--- src/rtl/mem_arbiter.sv ---
// mem_arbiter: one-outstanding memory port shared by icache and dcache; define MEM_ARB_RR_EN for round-robin grant
module mem_arbiter #(
    parameter int ADDR_W = 32,
    parameter int DATA_W = 32
) (
    input  logic              clk_i,
    input  logic              rst_i,
    input  logic              ic_req_valid_i,
    output logic              ic_req_ready_o,
    input  logic [ADDR_W-1:0] ic_addr_i,
    input  logic              ic_flush_i,
    output logic              ic_rsp_valid_o,
    input  logic              ic_rsp_ready_i,
    output logic [DATA_W-1:0] ic_rsp_data_o,
    output logic [ADDR_W-1:0] ic_rsp_addr_o,
    input  logic              dc_req_valid_i,
    output logic              dc_req_ready_o,
    input  logic [ADDR_W-1:0] dc_addr_i,
    input  logic              dc_we_i,
    input  logic [DATA_W-1:0] dc_wdata_i,
    output logic              dc_rsp_valid_o,
    input  logic              dc_rsp_ready_i,
    output logic [DATA_W-1:0] dc_rsp_data_o,
    output logic              mem_req_valid_o,
    input  logic              mem_req_ready_i,
    output logic [ADDR_W-1:0] mem_addr_o,
    output logic              mem_we_o,
    output logic [DATA_W-1:0] mem_wdata_o,
    input  logic              mem_rsp_valid_i,
    output logic              mem_rsp_ready_o,
    input  logic [DATA_W-1:0] mem_rsp_data_i,
    input  logic [ADDR_W-1:0] mem_rsp_addr_i
);
    typedef enum logic [1:0] {IDLE, REQ, WAIT, RSP} state_t;
    state_t state_q, state_d;
    logic owner_ic_q, owner_ic_d, drop_q, drop_d, we_q, we_d;
    logic [ADDR_W-1:0] addr_q, addr_d, raddr_q, raddr_d;
    logic [DATA_W-1:0] wdata_q, wdata_d, rdata_q, rdata_d;
    logic dc_elig, ic_elig, gnt_dc, gnt_ic, fl_ic;
    assign dc_elig = state_q == IDLE && !rst_i && dc_req_valid_i;
    assign ic_elig = state_q == IDLE && !rst_i && ic_req_valid_i && !ic_flush_i;
    assign fl_ic = ic_flush_i && owner_ic_q;
`ifdef MEM_ARB_RR_EN
    logic last_ic_q;
    assign gnt_dc = dc_elig && (!ic_elig || last_ic_q);
    assign gnt_ic = ic_elig && (!dc_elig || !last_ic_q);
    always_ff @(posedge clk_i or posedge rst_i)
        if (rst_i) last_ic_q <= 1'b1;
        else if (gnt_dc || gnt_ic) last_ic_q <= gnt_ic;
`else
    assign gnt_dc = dc_elig;
    assign gnt_ic = ic_elig && !dc_elig;
`endif
    always_ff @(posedge clk_i or posedge rst_i) begin
        if (rst_i) begin
            state_q <= IDLE;
            owner_ic_q <= 1'b0;
            drop_q <= 1'b0;
            we_q <= 1'b0;
            addr_q <= '0;
            wdata_q <= '0;
            raddr_q <= '0;
            rdata_q <= '0;
        end else begin
            state_q <= state_d;
            owner_ic_q <= owner_ic_d;
            drop_q <= drop_d;
            we_q <= we_d;
            addr_q <= addr_d;
            wdata_q <= wdata_d;
            raddr_q <= raddr_d;
            rdata_q <= rdata_d;
        end
    end
    always_comb begin
        state_d = state_q;
        owner_ic_d = owner_ic_q;
        drop_d = drop_q;
        we_d = we_q;
        addr_d = addr_q;
        wdata_d = wdata_q;
        raddr_d = raddr_q;
        rdata_d = rdata_q;
        case (state_q)
            IDLE: if (gnt_dc || gnt_ic) begin
                state_d = REQ;
                owner_ic_d = gnt_ic;
                addr_d = gnt_ic ? ic_addr_i : dc_addr_i;
                we_d = gnt_dc && dc_we_i;
                wdata_d = gnt_ic ? '0 : dc_wdata_i;
            end
            REQ: begin
                drop_d = drop_q || fl_ic;
                if (mem_req_ready_i) state_d = WAIT;
            end
            WAIT: if (mem_rsp_valid_i) begin
                rdata_d = mem_rsp_data_i;
                raddr_d = mem_rsp_addr_i;
                state_d = (drop_q || fl_ic) ? IDLE : RSP;
                drop_d = 1'b0;
            end else drop_d = drop_q || fl_ic;
            RSP: if (fl_ic || (owner_ic_q ? ic_rsp_ready_i : dc_rsp_ready_i)) state_d = IDLE;
            default: state_d = IDLE;
        endcase
    end
    always_comb begin
        ic_req_ready_o = gnt_ic;
        dc_req_ready_o = gnt_dc;
        mem_req_valid_o = state_q == REQ;
        mem_rsp_ready_o = state_q == WAIT;
        ic_rsp_valid_o = state_q == RSP && owner_ic_q && !ic_flush_i;
        dc_rsp_valid_o = state_q == RSP && !owner_ic_q;
        mem_addr_o = addr_q;
        mem_we_o = we_q;
        mem_wdata_o = wdata_q;
        ic_rsp_data_o = rdata_q;
        ic_rsp_addr_o = raddr_q;
        dc_rsp_data_o = rdata_q;
    end
endmodule

--- config.mk ---
export PLATFORM = ihp-sg13g2
export DESIGN_NAME = mem_arbiter
export DESIGN_NICKNAME = d
export VERILOG_FILES = /design/src/rtl/mem_arbiter.sv
export SDC_FILE = /design/constraint.sdc
export NUM_CORES = 1
export LEC_CHECK = 0
export ABC_CLOCK_PERIOD_IN_PS = 7580
export CORE_MARGIN = 25
export CORE_UTILIZATION = 40
export DETAILED_ROUTE_END_ITERATION = 10
export DONT_BUFFER_PORTS = 1
export GPL_ROUTABILITY_DRIVEN = 0
export HOLD_SLACK_MARGIN = 0.02
export PLACE_DENSITY = 0.67
export SLEW_MARGIN = 20
export SYNTH_ARGS = -nofsm -noshare
export SYNTH_HDL_FRONTEND = slang
export SYNTH_SLANG_ARGS = --single-unit
--- constraint.sdc ---
create_clock -name clk_i -period 7.58 [get_ports clk_i]
set_input_delay 1.895 -clock clk_i [delete_from_list [all_inputs] [get_ports clk_i]]
set_output_delay 1.895 -clock clk_i [all_outputs]
set_load 0.02 [all_outputs]
After elaboration in Yosys (flattened, before gate mapping). Cells that the tools add are included.

Flip-flop bits (word level): 133. Bits of input ports: 170. Output and inout port bits: 167. Word-level logic and storage cells: 48.

Eq/ne operators: 7. Multiplexer cells: 11. Reduce and logical (&&, ||, !) cells: 22.

Operators by type and width (count): $mux 32 (2); $logic_and 1x1->1 (10); $mux 2 (5); $pmux 2 s4 (1); $eq 2x2->1 const B (2); $logic_not 1->1 (4); $ne 2x1->1 const B (2); $ne 2x2->1 const B (2); $reduce_and 2->1 (2); $reduce_and 4->1 (1); $logic_or 1x1->1 (3); $eq 2x1->1 const B (1); $logic_not 2->1 (1); $mux 1 (2); $pmux 1 s2 (1); $reduce_bool 2->1 (1).

Longest topological paths before layout. Gate-level depths: netlist of run 1.

Depth after elaboration: 8. Gate-level depth with buffers: 8. Mapped depth without buffers: 5.

Worst setup path after synthesis of run 1. OpenSTA, ideal clock, no wires.

Kind: input to output. Start: in ic_req_valid_i. End: out ic_req_ready_o. Data arrival time: 2.364 ns. Data required time: 5.685 ns. Path slack: 3.321 ns. Cell stages on the path: 5. Path buffers: 2. Cells stage by stage: nor2b_1 nand3_1 buf_4 inv_4 buf_2.

Longest elaborated chain between the ends: 3.

RTL lines: start: declaration (line 8) `input logic ic_req_valid_i,`; $logic_and 1x1->1 (2 in series) (line 41) `assign ic_elig = state_q == IDLE && !rst_i && ic_req_valid_i && !ic_flush_i;`; $logic_and 1x1->1 (line 52) `assign gnt_ic = ic_elig && !dc_elig;`; end: declaration (line 9) `output logic ic_req_ready_o,`.

No other way between the ends.

Final worst setup path of run 1.
Start: in rst_i. End: out ic_req_ready_o.

Longest elaborated chain between the ends: 5. Elaborated cells between the ends (all ways): 7. Those cells by class: reduce/logical: 7.

RTL lines: start: declaration (line 7) `input logic rst_i,`; $logic_not 1->1 (no line) *; $logic_and 1x1->1 * (line 40, 41); $logic_and 1x1->1 (on tied branches) (line 41, 40); $logic_and 1x1->1 / $logic_not 1->1 (equally long branches) (line 41, 52); $logic_and 1x1->1 * (line 52).

Every way passes the cells marked *; elsewhere a longest branch is shown, timed or not.

==> impl_metrics.py, run 1 <==
metrics = {
    "route": {
        "vias_per_cell": 6.78,
        "drt_iter0_markers": 194,
        "drt-metal2-wl_um": 12400,
        "wl_metal3_um": 13200,
        "wl_um": 25900,
        "dr_wl_metal4_um": 268,
        "drtAntennaViolNets": 0,
        "via_count": 3824,
        "drc_errors": 0,
        "avgRoutedWirePerCell_um": 45.9,
        "first_pass_iters": 4,
    },
    "run_status": {
        "violations": "fanout limit",
        "outcome": "finished with violations",
    },
    "cells_and_area": {
        "diodes": 0,
        "nets": 731,
        "area_growth_pct": 11.0,
        "n_fill_cell": 1436,
        "drive_gt1_share_pct": 13.5,
        "fin_area_mm2": 0.0118,
        "utilization_pct": 45.9,
        "final_cell_count_no_fill": 564,
        "final_cell_mix": "133 x dfrbpq_1, 68 x nand2_1, 65 x mux2_1",
        "final_common_cell": "dfrbpq_1",
    },
    "setup_path": {
        "cp.required_ns": 5.69,
        "path_class": "in -> out",
        "start_kind": "primary input",
        "critPathCaptureType": "primary output",
        "cp.arrival_ns": 2.42,
        "cp_max_fo": 7,
    },
    "sta": {
        "drv_fanout": 1,
        "finalHoldViolations": 0,
        "fin_crit_sh_pct": 57.0,
        "period_minus_slack_ns": 4.32,
        "finalMaxSlewViolations": 0,
        "max_freq_mhz": 232,
        "finalWorstSetupSlack_ns": 3.26,
        "worst_pin_slew_ns": 0.329,
        "max-slew-margin-rel_pct": 86.9,
        "fin_skew_ns": 0.0153,
        "setup_viol": 0,
        "rsz0062_at_grt": "no",
        "finalSetupTns_ns": 0,
        "holdWs_ns": 0.372,
    },
    "logic_synthesis": {
        "syn_area_mm2": 0.0107,
        "synth_comb_area_leader": "simple AND/OR/NAND/NOR gates",
        "synth_top_cell_area_share_pct": 61.0,
        "yosysSeqAreaShare_pct": 61.0,
        "syn-num-nets": 680,
        "synth_compound_area_share_pct": 7.27,
        "synthCells": 510,
        "yosysTopAreaCell": "dfrbpq_1",
        "ys_types": 25,
        "synthSimpleGateAreaFrac_pct": 11.8,
        "synth_xor_area_share_pct": 0,
        "ys_top_cells_by_area": "dfrbpq_1 61%, mux2_1 11%, nand2_1 4.6%",
        "synth-seq-cells": 133,
        "synth_warnings": 1,
        "syn_avg_cell_area_um2": 20.9,
        "synth_mux_area_share_pct": 11.0,
    },
    "clocking": {
        "cts-root-buf": "buf_8",
        "hold_buffers": 0,
        "cts.sinks": 133,
        "numCtsBuffers": 49,
        "cts_resized": 0,
        "postCtsSetupRepairBufs": 0,
        "clk_pin_slew_ns": 0.03,
        "cts_max_path_buffers": 3,
        "cts_tree": "done",
        "h-tree-depth": 5,
        "clk_latency_ns": 0.37,
    },
    "global_route": {
        "overflow": 0,
        "grt_pass1_wl_um": 36200,
        "grt_max_degree": 17,
        "grt_usage_pct": 7.45,
        "grt_pass1_vias": 4099,
        "antenna_found_initial": 0,
    },
    "floorplan": {
        "fp.dieH_um": 213,
        "coreArea_mm2": 0.0258,
        "fp.dieArea_mm2": 0.0455,
        "start_util_pct": 41.3,
        "num_io_pins": 337,
        "die-width_um": 213,
        "num_tap_cells": 0,
        "rows": 42,
    },
    "placement": {
        "dp_slack_ns": 3.24,
        "hpwl_um": 21600,
        "dpl.cell_count": 510,
        "postPlaceCellArea_mm2": 0.0103,
        "port-buffer-count": 0,
    },
    "power_and_ir_drop": {
        "leakage_nw": 970,
        "total_power_mw": 3.12,
        "vdd_drop_max_mv": 2.07,
        "power.density_mw_per_mm2": 263,
    },
    "flow_run": {
        "maxCapViolCount": 0,
    },
    "worst_hold_path": {
        "hold_class": "reg -> reg",
    },
}
[kinds of logic after synthesis]
kind of cell / count (synthesis)
DFF: 133
AOI/OAI and AO/OA: 75
muxes: 65
buffers and inverters: 86
and+or+nand+nor: 151
[Yosys cell counts]
library cell / instances
inv_1: 23
or3_1: 1
nand2_1: 68
nand3_1: 2
inv_4: 2
nand2b_1: 4
buf_2: 3
mux2_1: 65
dfrbpq_1: 133
nor3_1: 5
buf_4: 8
and2_1: 1
a21oi_1: 24
nor2b_1: 5
a21oi_2: 11
nor3_2: 12
buf_8: 18
nand3b_1: 1
a22oi_1: 17
nor2_1: 50
buf_1: 32
a221oi_1: 1
o21ai_1: 22
nor2b_2: 1
nand2_2: 1
[registers in the layout, indices dropped and copies added, names as in the netlist]
register and cells:
dc_rsp_data_o 32, drop_q 1, ic_rsp_addr_o 32, mem_addr_o 32, mem_wdata_o 32, mem_we_o 1
owner_ic_q 1, state_q 2
[layer usage]
metal / up-vias / GRT usage (%) / share of wire, %
Metal1: 1888 / - / -
Metal2: 1873 / 16.6 / 48
Metal3: 61 / 13.5 / 51
Metal4: 2 / 0.0580 / 1.0
Metal5: - / 0 / 0.054
[cell type report]
type	count	area, um2	area share [%]
clock buffers	49	1500	12.7
clock inverters	5	27.2	0.230
inverters	25	147	1.24
multi-input cells	291	3210	27.1
flip-flops and latches	133	6520	55.0
repair buffers	61	443	3.74
[path summary, 6_finish.rpt]
kind / slack (ns) / end / cells past startpoint / startpoint
setup / recovery: 3.26 / ic_req_ready_o / 3 / rst_i
hold / removal: 0.37 / mem_we_o$_DFFE_PP0P_ / 2 / mem_we_o$_DFFE_PP0P_
setup reg to reg: 5.62 / ic_rsp_addr_o[30]$_DFFE_PP0P_ / 8 / state_q[1]$_DFFE_PP0P_
hold reg to reg: 0.37 / mem_we_o$_DFFE_PP0P_ / 2 / mem_we_o$_DFFE_PP0P_
max in group asynchronous: 4.49 / mem_wdata_o[29]$_DFFE_PP0P_ / 7 / rst_i
min in group asynchronous: 1.78 / drop_q$_DFFE_PP0P_ / 1 / rst_i
[critical path, cell delays in order]
cell	delay [ns]
nor3_2	0.09
nand3_1	0.32
inv_4	0.11
[power by group]
part | switching [mW] | internal [mW] | total (mW)
Sequential | 0.442 | 1.43 | 1.87
Clock | 0.252 | 0.627 | 0.880
Combinational | 0.163 | 0.206 | 0.369
Total | 0.857 | 2.26 | 3.12
Power figures use the tool's default switching activity.
==> inputs of run 2 (changes only) <==
ABC_CLOCK_PERIOD_IN_PS = 4000   (was 7580)
clock period = 4 ns   (was 7.58 ns; I/O delays follow)
==> run 2 against run 1 <==
Net effect:
- the run still ends with fanout limit unresolved
- cell count did not move
- total power rose by 89%
- global-route usage rose by 0.22 points
- clock skew fell by 0.0095 ns
- cell area barely moved
- setup slack got worse by 1.8 ns
- clock-buffer cell count did not move
- clock power rose by 89%
- wire length rose by 2.7%
- sequential share of layout area barely moved
- flip-flop and latch count did not move
- critical endpoint unchanged
==> impl_metrics.py, run 2 (synthesized netlist as in run 1, its figures left out) <==
metrics = {
    "run_status": {
        "outcome": "finished with violations",
        "violations": "fanout limit",
    },
    "placement": {
        "hpwl_um": 22200,
        "port-buffer-count": 0,
        "dp_slack_ns": 1.36,
        "postPlaceCellArea_mm2": 0.0103,
    },
    "global_route": {
        "gr-usage-metal3_pct": 13.7,
        "grt_usage_pct": 7.67,
        "antenna_found_initial": 0,
        "use_metal4_pct": 0.135,
        "overflow": 0,
        "grt_pass1_wl_um": 37200,
        "grt_pass1_vias": 4149,
        "grt_use_metal2_pct": 17.1,
        "top_usage_layer": "Metal2",
        "grt_max_degree": 17,
    },
    "floorplan": {
        "coreArea_mm2": 0.0258,
        "start_util_pct": 41.3,
        "die-width_um": 213,
        "num_tap_cells": 0,
        "num_io_pins": 337,
        "fp.dieH_um": 213,
        "rows": 42,
        "fp.dieArea_mm2": 0.0455,
    },
    "sta": {
        "max_freq_mhz": 387,
        "max-slew-margin-rel_pct": 85.5,
        "finalWorstSetupSlack_ns": 1.42,
        "finalMaxSlewViolations": 0,
        "finalHoldViolations": 0,
        "finalSetupTns_ns": 0,
        "fin_crit_sh_pct": 64.5,
        "drv_fanout": 1,
        "rsz0062_at_grt": "no",
        "fin_skew_ns": 0.00580,
        "worst_pin_slew_ns": 0.364,
        "period_minus_slack_ns": 2.58,
        "setup_viol": 0,
    },
    "clocking": {
        "clk_pin_slew_ns": 0.02,
        "cts_resized": 0,
        "cts-root-buf": "buf_8",
        "hold_buffers": 0,
        "cts.sinks": 133,
        "cts_max_path_buffers": 3,
        "numCtsBuffers": 49,
        "h-tree-depth": 5,
        "cts_tree": "done",
        "clk_latency_ns": 0.36,
        "postCtsSetupRepairBufs": 0,
    },
    "cells_and_area": {
        "drive_gt1_share_pct": 13.7,
        "fin_area_mm2": 0.0118,
        "area_growth_pct": 11.0,
        "nets": 731,
        "diodes": 0,
        "final_common_cell": "dfrbpq_1",
        "n_fill_cell": 1451,
        "final_cell_mix": "133 x dfrbpq_1, 68 x nand2_1, 65 x mux2_1",
    },
    "flow_run": {
        "maxCapViolCount": 0,
    },
    "setup_path": {
        "crit_slowest_cell": "nand3_1",
        "critPathLaunch": "ic_req_valid_i",
        "path_class": "in -> out",
        "cp_max_fo": 7,
        "cp.arrival_ns": 1.58,
        "cp.required_ns": 3.00,
        "rr_worst_depth": 9,
        "cp_num_cells": 3,
        "path_cells": "nor2b_1, nand3_1, inv_4",
        "rrSetupSlack_ns": 2.17,
        "worstReg2RegEnd": "mem_addr_o[1]$_DFFE_PP0P_",
        "setup.worst_path.end": "ic_req_ready_o",
        "critPathCaptureType": "primary output",
        "worst_path_largest_cell_delay_ns": 0.32,
        "start_kind": "primary input",
        "critPathTopFamily": "simple AND/OR/NAND/NOR gates",
        "r2r-start": "state_q[1]$_DFFE_PP0P_",
        "crit_buf_inv": 1,
    },
    "route": {
        "first_pass_iters": 5,
        "wl_um": 26600,
        "avgRoutedWirePerCell_um": 47.1,
        "drt_iter0_markers": 220,
        "vias_per_cell": 6.80,
        "via_count": 3834,
        "drtAntennaViolNets": 0,
        "drc_errors": 0,
    },
    "power_and_ir_drop": {
        "vdd_drop_max_mv": 4.92,
        "total_power_mw": 5.91,
        "power.density_mw_per_mm2": 499,
        "leakage_nw": 965,
    },
    "worst_hold_path": {
        "hold_class": "reg -> reg",
    },
}
[run 2: cell count changes in the layout (fill, tap and decap cells not counted)]
cell / delta
buf_1: -1
buf_2: +1
[run 2: layout make-up]
cell class              instances  area [um2]  share of cell area, %
flip-flops and latches        133        6520                   55.0
multi-input cells             291        3210                   27.1
inverters                      25         147                   1.24
clock inverters                 5        27.2                  0.230
clock buffers                  49        1500                   12.7
repair buffers                 61         445                   3.75
[run 2: per-layer routing]
layer   wire length (um)  part of all wire (%)  vias to the layer above
Metal5                 0                     0                        -
Metal3             13400                    50                       76
Metal4               357                   1.3                        0
Metal1                 -                     -                     1883
Metal2             12800                    48                     1875
[run 2: how the worst min path moves through the flow]
stage	from	to	slack, ns	cells past startpoint
final	mem_we_o$_DFFE_PP0P_	mem_we_o$_DFFE_PP0P_	0.37	2
after global routing	mem_addr_o[10]$_DFFE_PP0P_	mem_addr_o[10]$_DFFE_PP0P_	0.39	2
after CTS	mem_we_o$_DFFE_PP0P_	mem_we_o$_DFFE_PP0P_	0.37	2
after detailed placement	mem_we_o$_DFFE_PP0P_	mem_we_o$_DFFE_PP0P_	0.37	2
after global placement	mem_wdata_o[29]$_DFFE_PP0P_	mem_wdata_o[29]$_DFFE_PP0P_	0.37	2
after floorplan	owner_ic_q$_DFFE_PP0P_	owner_ic_q$_DFFE_PP0P_	0.32	2
[run 2: stage by stage]
stage | hold slack, ns | instances | util, %
after global placement | 0.366 | 510 | 39.9
after detailed placement | 0.371 | 510 | 39.9
after CTS | 0.372 | 564 | 45.9
final | 0.370 | 564 | 45.9
after floorplan | 0.319 | 510 | -
after global routing | 0.387 | 564 | 45.9
[run 2: report_power, final]
group          switching (mW)  total [mW]  internal, mW
Sequential              0.837        3.54          2.71
Combinational           0.314       0.708         0.393
Clock                   0.473        1.66          1.19
Total                    1.62        5.91          4.29
[run 2: tightest hold or removal path, stage by stage (launching register included)]
cell and delay, ns:
dfrbpq_1 0.23, inv_1 0.05, o21ai_1 0.06
==> inputs of run 3 (changes only) <==
ABC_CLOCK_PERIOD_IN_PS = 2440   (was 4000)
clock period = 2.44 ns   (was 4 ns; I/O delays follow)
==> run 3 against run 2 <==
Net effect:
- the run still ends with fanout limit unresolved
- die area did not move
- critical path depth rose by 1
- cell area rose by 0.23%
- critical endpoint unchanged
==> impl_metrics.py, run 3 (synthesized netlist as in run 1, its figures left out) <==
metrics = {
    "sta": {
        "worst_pin_slew_ns": 0.359,
        "max-slew-margin-rel_pct": 85.7,
        "drv_fanout": 1,
        "period_minus_slack_ns": 1.89,
        "finalSetupTns_ns": 0,
        "setup_viol": 0,
        "max_freq_mhz": 530,
        "fin_crit_sh_pct": 77.3,
        "rsz0062_at_grt": "no",
        "holdWs_ns": 0.349,
        "finalHoldViolations": 0,
        "fin_skew_ns": 0.0184,
        "finalMaxSlewViolations": 0,
    },
    "worst_hold_path": {
        "min_from": "dc_wdata_i[25]",
        "hold_class": "in -> reg",
    },
    "floorplan": {
        "coreArea_mm2": 0.0258,
        "num_tap_cells": 0,
        "fp.dieArea_mm2": 0.0455,
        "fp.dieH_um": 213,
        "num_io_pins": 337,
        "die-width_um": 213,
        "rows": 42,
        "start_util_pct": 41.3,
    },
    "route": {
        "drtAntennaViolNets": 0,
        "wl_metal3_um": 13800,
        "dr_wl_metal4_um": 305,
        "drt-metal2-wl_um": 12700,
        "drc_errors": 0,
        "first_pass_iters": 4,
        "drt_iter0_markers": 195,
        "vias_per_cell": 6.73,
        "via_count": 3815,
        "avgRoutedWirePerCell_um": 47.3,
        "wl_um": 26800,
    },
    "flow_run": {
        "maxCapViolCount": 0,
    },
    "setup_path": {
        "path_class": "reg -> out",
        "critPathLaunch": "state_q[1]$_DFFE_PP0P_",
        "r2r-start": "state_q[1]$_DFFE_PP0P_",
        "cp.arrival_ns": 1.28,
        "critPathCaptureType": "primary output",
        "cp_max_fo": 6,
        "start_kind": "flop",
        "cp.required_ns": 1.83,
    },
    "cells_and_area": {
        "final_common_cell": "dfrbpq_1",
        "nets": 734,
        "area_growth_pct": 11.3,
        "drive_gt1_share_pct": 14.1,
        "final_cell_mix": "133 x dfrbpq_1, 68 x nand2_1, 65 x mux2_1",
        "n_fill_cell": 1437,
        "fin_area_mm2": 0.0119,
        "diodes": 0,
    },
    "clocking": {
        "cts_tree": "done",
        "numCtsBuffers": 49,
        "cts_resized": 0,
        "cts_max_path_buffers": 3,
        "postCtsSetupRepairBufs": 0,
        "cts-root-buf": "buf_8",
        "clk_pin_slew_ns": 0.02,
        "cts.sinks": 133,
        "h-tree-depth": 5,
        "clk_latency_ns": 0.37,
        "hold_buffers": 0,
    },
    "power_and_ir_drop": {
        "leakage_nw": 966,
        "vdd_drop_max_mv": 5.18,
        "power.density_mw_per_mm2": 817,
    },
    "global_route": {
        "grt_pass1_vias": 4114,
        "overflow": 0,
        "grt_usage_pct": 7.74,
        "grt_max_degree": 17,
        "grt_pass1_wl_um": 37500,
        "antenna_found_initial": 0,
    },
    "placement": {
        "hpwl_um": 22100,
        "postPlaceCellArea_mm2": 0.0103,
        "port-buffer-count": 0,
    },
    "run_status": {
        "outcome": "finished with violations",
        "violations": "fanout limit",
    },
}
-- run 3: metal layers --
layer | vias to the layer above | GRT usage [%] | share of wire [%]
Metal5 | - | 0 | 0
Metal4 | 0 | 0.106 | 1.1
Metal3 | 61 | 14.0 | 52
Metal2 | 1860 | 17.2 | 47
Metal1 | 1894 | - | -
-- run 3: worst paths after layout --
kind | slack, ns | cells past startpoint | end
min in group asynchronous | 0.60 | 2 | dc_rsp_data_o[4]$_DFFE_PP0P_
min | 0.35 | 2 | mem_wdata_o[25]$_DFFE_PP0P_
min reg2reg | 0.37 | 2 | mem_wdata_o[5]$_DFFE_PP0P_
max | 0.55 | 4 | ic_req_ready_o
max in group asynchronous | 1.36 | 4 | mem_addr_o[2]$_DFFE_PP0P_
max reg2reg | 0.70 | 8 | mem_wdata_o[19]$_DFFE_PP0P_
-- run 3: report_power, final --
group	internal, mW	switching (mW)
logic	0.644	0.516
clock network	1.95	0.777
registers	4.44	1.38
total	7.03	2.68
-- run 3: cell type report --
class | instances | area, um2 | share of cell area (%)
Sequential cell | 133 | 6520 | 54.9
Multi-Input combinational cell | 291 | 3210 | 27.0
Clock buffer | 49 | 1500 | 12.7
Timing Repair Buffer | 64 | 470 | 3.96
Inverter | 25 | 149 | 1.25
Clock inverter | 5 | 27.2 | 0.229
-- run 3: through the flow --
step           std cells  total power, mW  setup WS, ns  utilization, %
3_3_place_gp         513             6.97         0.480            40.0
3_5_place_dp         513             7.03         0.462            40.0
6_report             567             9.71         0.554            46.0
5_1_grt              567             10.1         0.431            46.0
2_1_floorplan        510             6.68         0.460               -
4_1_cts              567             9.79         0.532            46.0
-- run 3: critical path, cell delays in order, from the launching register on --
cell,delay [ns]
dfrbpq_1,0.21
buf_1,0.15
nor3_2,0.14
nand3_1,0.29
inv_4,0.13
